$ cat src/rtl/cpu_pkg.sv
// Shared fetch-side constants and types.
// Imported by the fetch stage and its PC incrementer.
package cpu_pkg;

  localparam logic [31:0] RESET_PC_DEF = 32'h0000_0000;
  localparam int unsigned PC_STEP_DEF  = 4;
  localparam logic [31:0] NOP_INSTR    = 32'h0000_0000;

  typedef enum logic {
    RUN    = 1'b0,
    BUBBLE = 1'b1
  } state_t;

endpackage

$ cat src/rtl/pc_incr.sv
// Sequential PC incrementer.
// Wraps modulo 2^32.
module pc_incr #(
  parameter int unsigned STEP = 4
) (
  input  logic [31:0] a,
  output logic [31:0] y
);

  assign y = a + 32'(STEP);

endmodule

$ cat src/rtl/fetch_stage.sv
// Instruction fetch stage: PC register, next-PC select, IF/ID register.
// Redirects flush IF/ID for one bubble.
module fetch_stage
  import cpu_pkg::*;
#(
  parameter logic [31:0] RESET_PC = RESET_PC_DEF,
  parameter int unsigned PC_STEP  = PC_STEP_DEF
) (
  input  logic        clk,
  input  logic        reset,
  input  logic        stall,
  input  logic        branch_taken,
  input  logic [31:0] branch_target,
  input  logic        jump,
  input  logic [25:0] jump_index,
  output logic [31:0] imem_addr,
  input  logic [31:0] imem_rdata,
  output logic [31:0] ifid_instr,
  output logic [31:0] ifid_pc_plus4,
  output logic        ifid_valid,
  output logic [31:0] pc
);

  state_t      state;
  logic [31:0] pc_plus4;
  logic [31:0] jump_target;
  logic [31:0] redirect_pc;
  logic        redirect;

  pc_incr #(
    .STEP (PC_STEP)
  ) u_pc_incr (
    .a (pc),
    .y (pc_plus4)
  );

  assign imem_addr   = pc;
  assign jump_target = {pc_plus4[31:28], jump_index, 2'b00};
  assign redirect    = jump | branch_taken;
  assign ifid_valid  = (state == RUN);

  // Jump outranks branch when both fire.
  always_comb begin
    redirect_pc = branch_target & ~32'd3;
    if (jump) begin
      redirect_pc = jump_target;
    end
  end

  always_ff @(posedge clk) begin
    if (reset) begin
      pc            <= RESET_PC;
      ifid_instr    <= NOP_INSTR;
      ifid_pc_plus4 <= '0;
      state         <= BUBBLE;
    end else if (redirect) begin
      pc            <= redirect_pc;
      ifid_instr    <= NOP_INSTR;
      ifid_pc_plus4 <= '0;
      state         <= BUBBLE;
    end else if (!stall) begin
      pc            <= pc_plus4;
      ifid_instr    <= imem_rdata;
      ifid_pc_plus4 <= pc_plus4;
      state         <= RUN;
    end
  end

endmodule

$ cat config.mk
export PLATFORM = asap7
export DESIGN_NAME = fetch_stage
export DESIGN_NICKNAME = d
export VERILOG_FILES = /design/src/rtl/cpu_pkg.sv /design/src/rtl/pc_incr.sv /design/src/rtl/fetch_stage.sv
export SDC_FILE = /design/constraint.sdc
export NUM_CORES = 1
export LEC_CHECK = 0
export BUFFER_PORTS_ARGS = -buffer_cell BUFx2_ASAP7_75t_R
export CORE_ASPECT_RATIO = 0.6
export CORE_UTILIZATION = 40
export CORNER = TC
export DETAILED_ROUTE_END_ITERATION = 12
export PLACE_DENSITY = 0.74
export SLEW_MARGIN = 20
export SYNTH_ARGS = -nofsm -noshare
export SYNTH_HDL_FRONTEND = slang
export SYNTH_SLANG_ARGS = --single-unit
$ cat constraint.sdc
# times in ps, capacitances in fF
create_clock -name clk -period 270 [get_ports clk]
set_input_delay 27 -clock clk [delete_from_list [all_inputs] [get_ports clk]]
set_output_delay 27 -clock clk [all_outputs]
set_load 0.5 [all_outputs]
==> metrics.yaml <==
run_status:
  outcome: "finished, violations left"
  failed_checks: "negative setup slack"
timing:
  whs_ps: 3.51
  layout_worst_path_cycle_share_pct: 110
  timing.final.ws_setup_ps: -27.2
  totalNegativeSetupSlack_ps: -491
  period_needed_ps: 297
  timing_limited_maximum_frequency_mhz: 3360
  hold_viol_final: 0
  worst_pin_slew_ps: 123
  final_max_slew_viol_count: 0
  slew_headroom_pct: 61.6
  fin_worst_skew_ps: 6.03
  grt_setup_unrepaired: "true"
  setup_violations: 36
routing:
  vias: 6800
  vias_per_cell: 7.11
  first_iter_violations: 249
  dr_wl_m4_um: 341
  detailedRoute.firstPassIterationCount: 4
  antenna_nets_post_route: 0
  route.detailed.wl_per_inst_um: 2.26
  drc_errors: 0
  drt-total-wl_um: 2160
  wl_m2_um: 885
  m3_wirelength_um: 846
logic_synthesis:
  synth.area.top_cells: "DFFHQNx1_ASAP7_75t_R, OA211x2_ASAP7_75t_R, BUFx2_ASAP7_75t_R"
  post_synth_instance_area_um2: 74.3
  postSynthAreaPerCell_um2: 0.119
  yosysTopAreaCellShare_pct: 36.5
  post-synth-top-area-cell: "DFFHQNx1_ASAP7_75t_R"
  synth_cell_types: 35
  synthArstFlopShare_pct: 0
  ys_warn_count: 1
  syn_inst: 622
  ys_seq_area_share_pct: 36.5
  synth.ff_latch_count: 93
  yosys_most_used_dff: "DFFHQNx1_ASAP7_75t_R"
placement:
  placement.io_buffers: 215
  dp_worst_setup_slack_ps: -29.0
  gpl.final_weighted_congestion: 0.602
  hpwl_detailed_um: 1650
power:
  sequentialPowerShare_pct: 48.9
  p_int_mw: 0.623
  total_switching_power_mw: 0.258
  power_density_nw_per_um2: 9040
  power.combinational.fraction_pct: 22.6
  swShare_pct: 29.3
  static-leakage-power_nw: 93.9
  part_of_the_total_power_dissipated_in_the_clock_network_pct: 28.4
  vdd_ir_drop_max_mv: 2.79
layout:
  area_growth_pct: 31.2
  nets: 971
  number_of_antenna_repair_diodes: 0
  final_layout_size_suffix_gt1_share_pct: 54.8
floorplan:
  die_width_um: 19.6
  effective_utilization_at_floorplan_pct: 41.3
  die_h_um: 12.6
  num_io_pins: 224
  design.core.area_um2: 180
  die_area_um2: 246
  placement_rows: 38
critical_path:
  crit-reg2reg-launch: "imem_addr[6]"
  worst-setup-path-type: "reg -> reg"
  crit_start: "imem_addr[6]"
  required_worst_endpoint_ps: 336
  timing.critical_path.to_type: "flop"
  worst-endpoint-arrival_ps: 363
  crit_fanout: 9
  capturing_instance_or_port_of_the_critical_path: "ifid_pc_plus4[27]"
  worst_r2r_path_depth: 7
  critical_path.reg2reg.endpoint: "ifid_pc_plus4[27]"
  reg2reg_setup_slack_ps: -27
  setup.worst_path.start_class: "flop"
cts:
  tritoncts_num_sinks: 93
  cts_made_buffers: 9
  worst_skew_pair_latency_ps: 68
  tritoncts: "done"
  htree_levels: 3
  cts-root-to-sink-buffers: 2
  cts_root_buf: "BUFx4_ASAP7_75t_R"
  clock_pin_slew_of_the_registers_on_the_worst_case_setup_and_hold_paths_ps: 30
global_route:
  largest_net_degree_at_the_start_of_global_routing: 43
  grt_pass1_vias: 6182
  grt_first_pass_wirelength_um: 3250
  grt-ovfl-total: 0
  grt_use_total_pct: 10.3
worst_hold_path:
  timing.hold.worst.class: "in -> reg"
flow_run:
  max_cap_violations: 0
==> per-layer routing <==
layer  GRT usage [%]  up-vias  share of wire, %
M7                 0        -                 0
M6                 0        0                 0
M5              2.97        0               4.1
M4              5.31      114                16
M3              16.5      606                39
M2              26.6     3495                41
M1                 -     2585                 -
==> per-stage QoR <==
| stage | power, mW | cell area [um^2] | cells | util [%] |
|---|---|---|---|---|
| 6_report | 0.881 | 97.5 | 957 | 54.1 |
| 2_1_floorplan | 0.568 | 74.8 | 627 | - |
| 5_1_grt | 0.906 | 97.5 | 957 | 54.1 |
| 3_5_place_dp | 0.636 | 92.1 | 897 | 51.1 |
| 4_1_cts | 0.882 | 97.2 | 954 | 54.0 |
| 3_3_place_gp | 0.635 | 92.1 | 897 | 51.1 |
==> Yosys cell counts, drive strengths merged (11+ instances only) <==
master  number
NAND2       18
OR4         18
AO32        15
OA21        18
AO21        38
BUF         80
AND3        13
NOR2        17
OR2         41
INV        105
DFFHQN      93
AO22        11
OA211       53
XNOR2       11
OR3         32
AND2        15
==> critical path, cell delays in order, from the launching register on <==
cell                  delay, ps
DFFHQNx1_ASAP7_75t_R         57
OR5x1_ASAP7_75t_R            54
BUFx6f_ASAP7_75t_R           24
OR4x1_ASAP7_75t_R            41
BUFx6f_ASAP7_75t_R           24
OR3x1_ASAP7_75t_R            35
AO21x1_ASAP7_75t_R           25
OA211x2_ASAP7_75t_R          35
==> power by group through the flow <==
stage | sequential, mW | clock (mW) | combinational [mW]
floorplan | 0.452 | 0 | 0.116
global placement | 0.449 | 0 | 0.186
detailed placement | 0.449 | 0 | 0.187
CTS | 0.431 | 0.253 | 0.198
global route | 0.432 | 0.265 | 0.209
finish | 0.431 | 0.250 | 0.200
==> sequential cells by signal (all words and copies together) (netlist names) <==
register,flops
imem_addr,30
ifid_instr,32
ifid_pc_plus4,30
state,1
==> what timing repair did <==
item                                   4_1_cts  5_1_grt
hold buffers                                37        2
setup buffers                                4        2
gates resized for setup                      2        2
pin swaps                                   20        4
endpoints found under the hold margin       18        1
setup endpoints to repair                   32       44
==> cells by family after synthesis <==
logic type,share of synthesized area (%)
xor+xnor,2.39
simple gates,19.5
compound gates,27.3
flops,36.5
other cells,0.0589
buf+inv,14.3
==> worst min-delay path by stage <==
stage / startpoint / to / depth (start not counted)
3_3_place_gp: state / state / 1
3_5_place_dp: state / state / 1
5_1_grt: branch_target[29] / imem_addr[29] / 3
2_1_floorplan: jump_index[23] / imem_addr[25] / 2
4_1_cts: jump_index[12] / imem_addr[14] / 4
6_report: branch_target[24] / imem_addr[24] / 4
==> placed cells by master, fill, tap and decap left out, types with 3 or more instances in the layout <==
cell	count
OR4x1_ASAP7_75t_R	16
DFFHQNx1_ASAP7_75t_R	93
BUFx2_ASAP7_75t_R	254
OA211x2_ASAP7_75t_R	53
BUFx4_ASAP7_75t_R	9
NOR2x1_ASAP7_75t_R	15
OR3x1_ASAP7_75t_R	31
AO21x1_ASAP7_75t_R	38
AOI21x1_ASAP7_75t_R	3
NAND2x1_ASAP7_75t_R	18
AOI221x1_ASAP7_75t_R	5
OAI21x1_ASAP7_75t_R	9
OR2x2_ASAP7_75t_R	40
XNOR2x2_ASAP7_75t_R	10
BUFx3_ASAP7_75t_R	56
AO22x1_ASAP7_75t_R	10
TIELOx1_ASAP7_75t_R	6
AOI211x1_ASAP7_75t_R	6
OA21x2_ASAP7_75t_R	18
INVx1_ASAP7_75t_R	104
AND3x1_ASAP7_75t_R	13
AND2x2_ASAP7_75t_R	15
AO32x1_ASAP7_75t_R	15
BUFx6f_ASAP7_75t_R	7
AOI22x1_ASAP7_75t_R	4
AO221x1_ASAP7_75t_R	4
AO222x2_ASAP7_75t_R	3
==> area by class of cell <==
class | instances | area, um^2
Clock buffer | 10 | 1.12
Clock inverter | 6 | 0.846
Fill cell | 994 | 82.6
Inverter | 105 | 4.61
Multi-Input combinational cell | 343 | 36.8
Sequential cell | 93 | 27.1
Tap cell | 76 | 2.22
Tie cell | 6 | 0.262
Timing Repair Buffer | 318 | 24.6
Power figures use the tool's default switching activity.
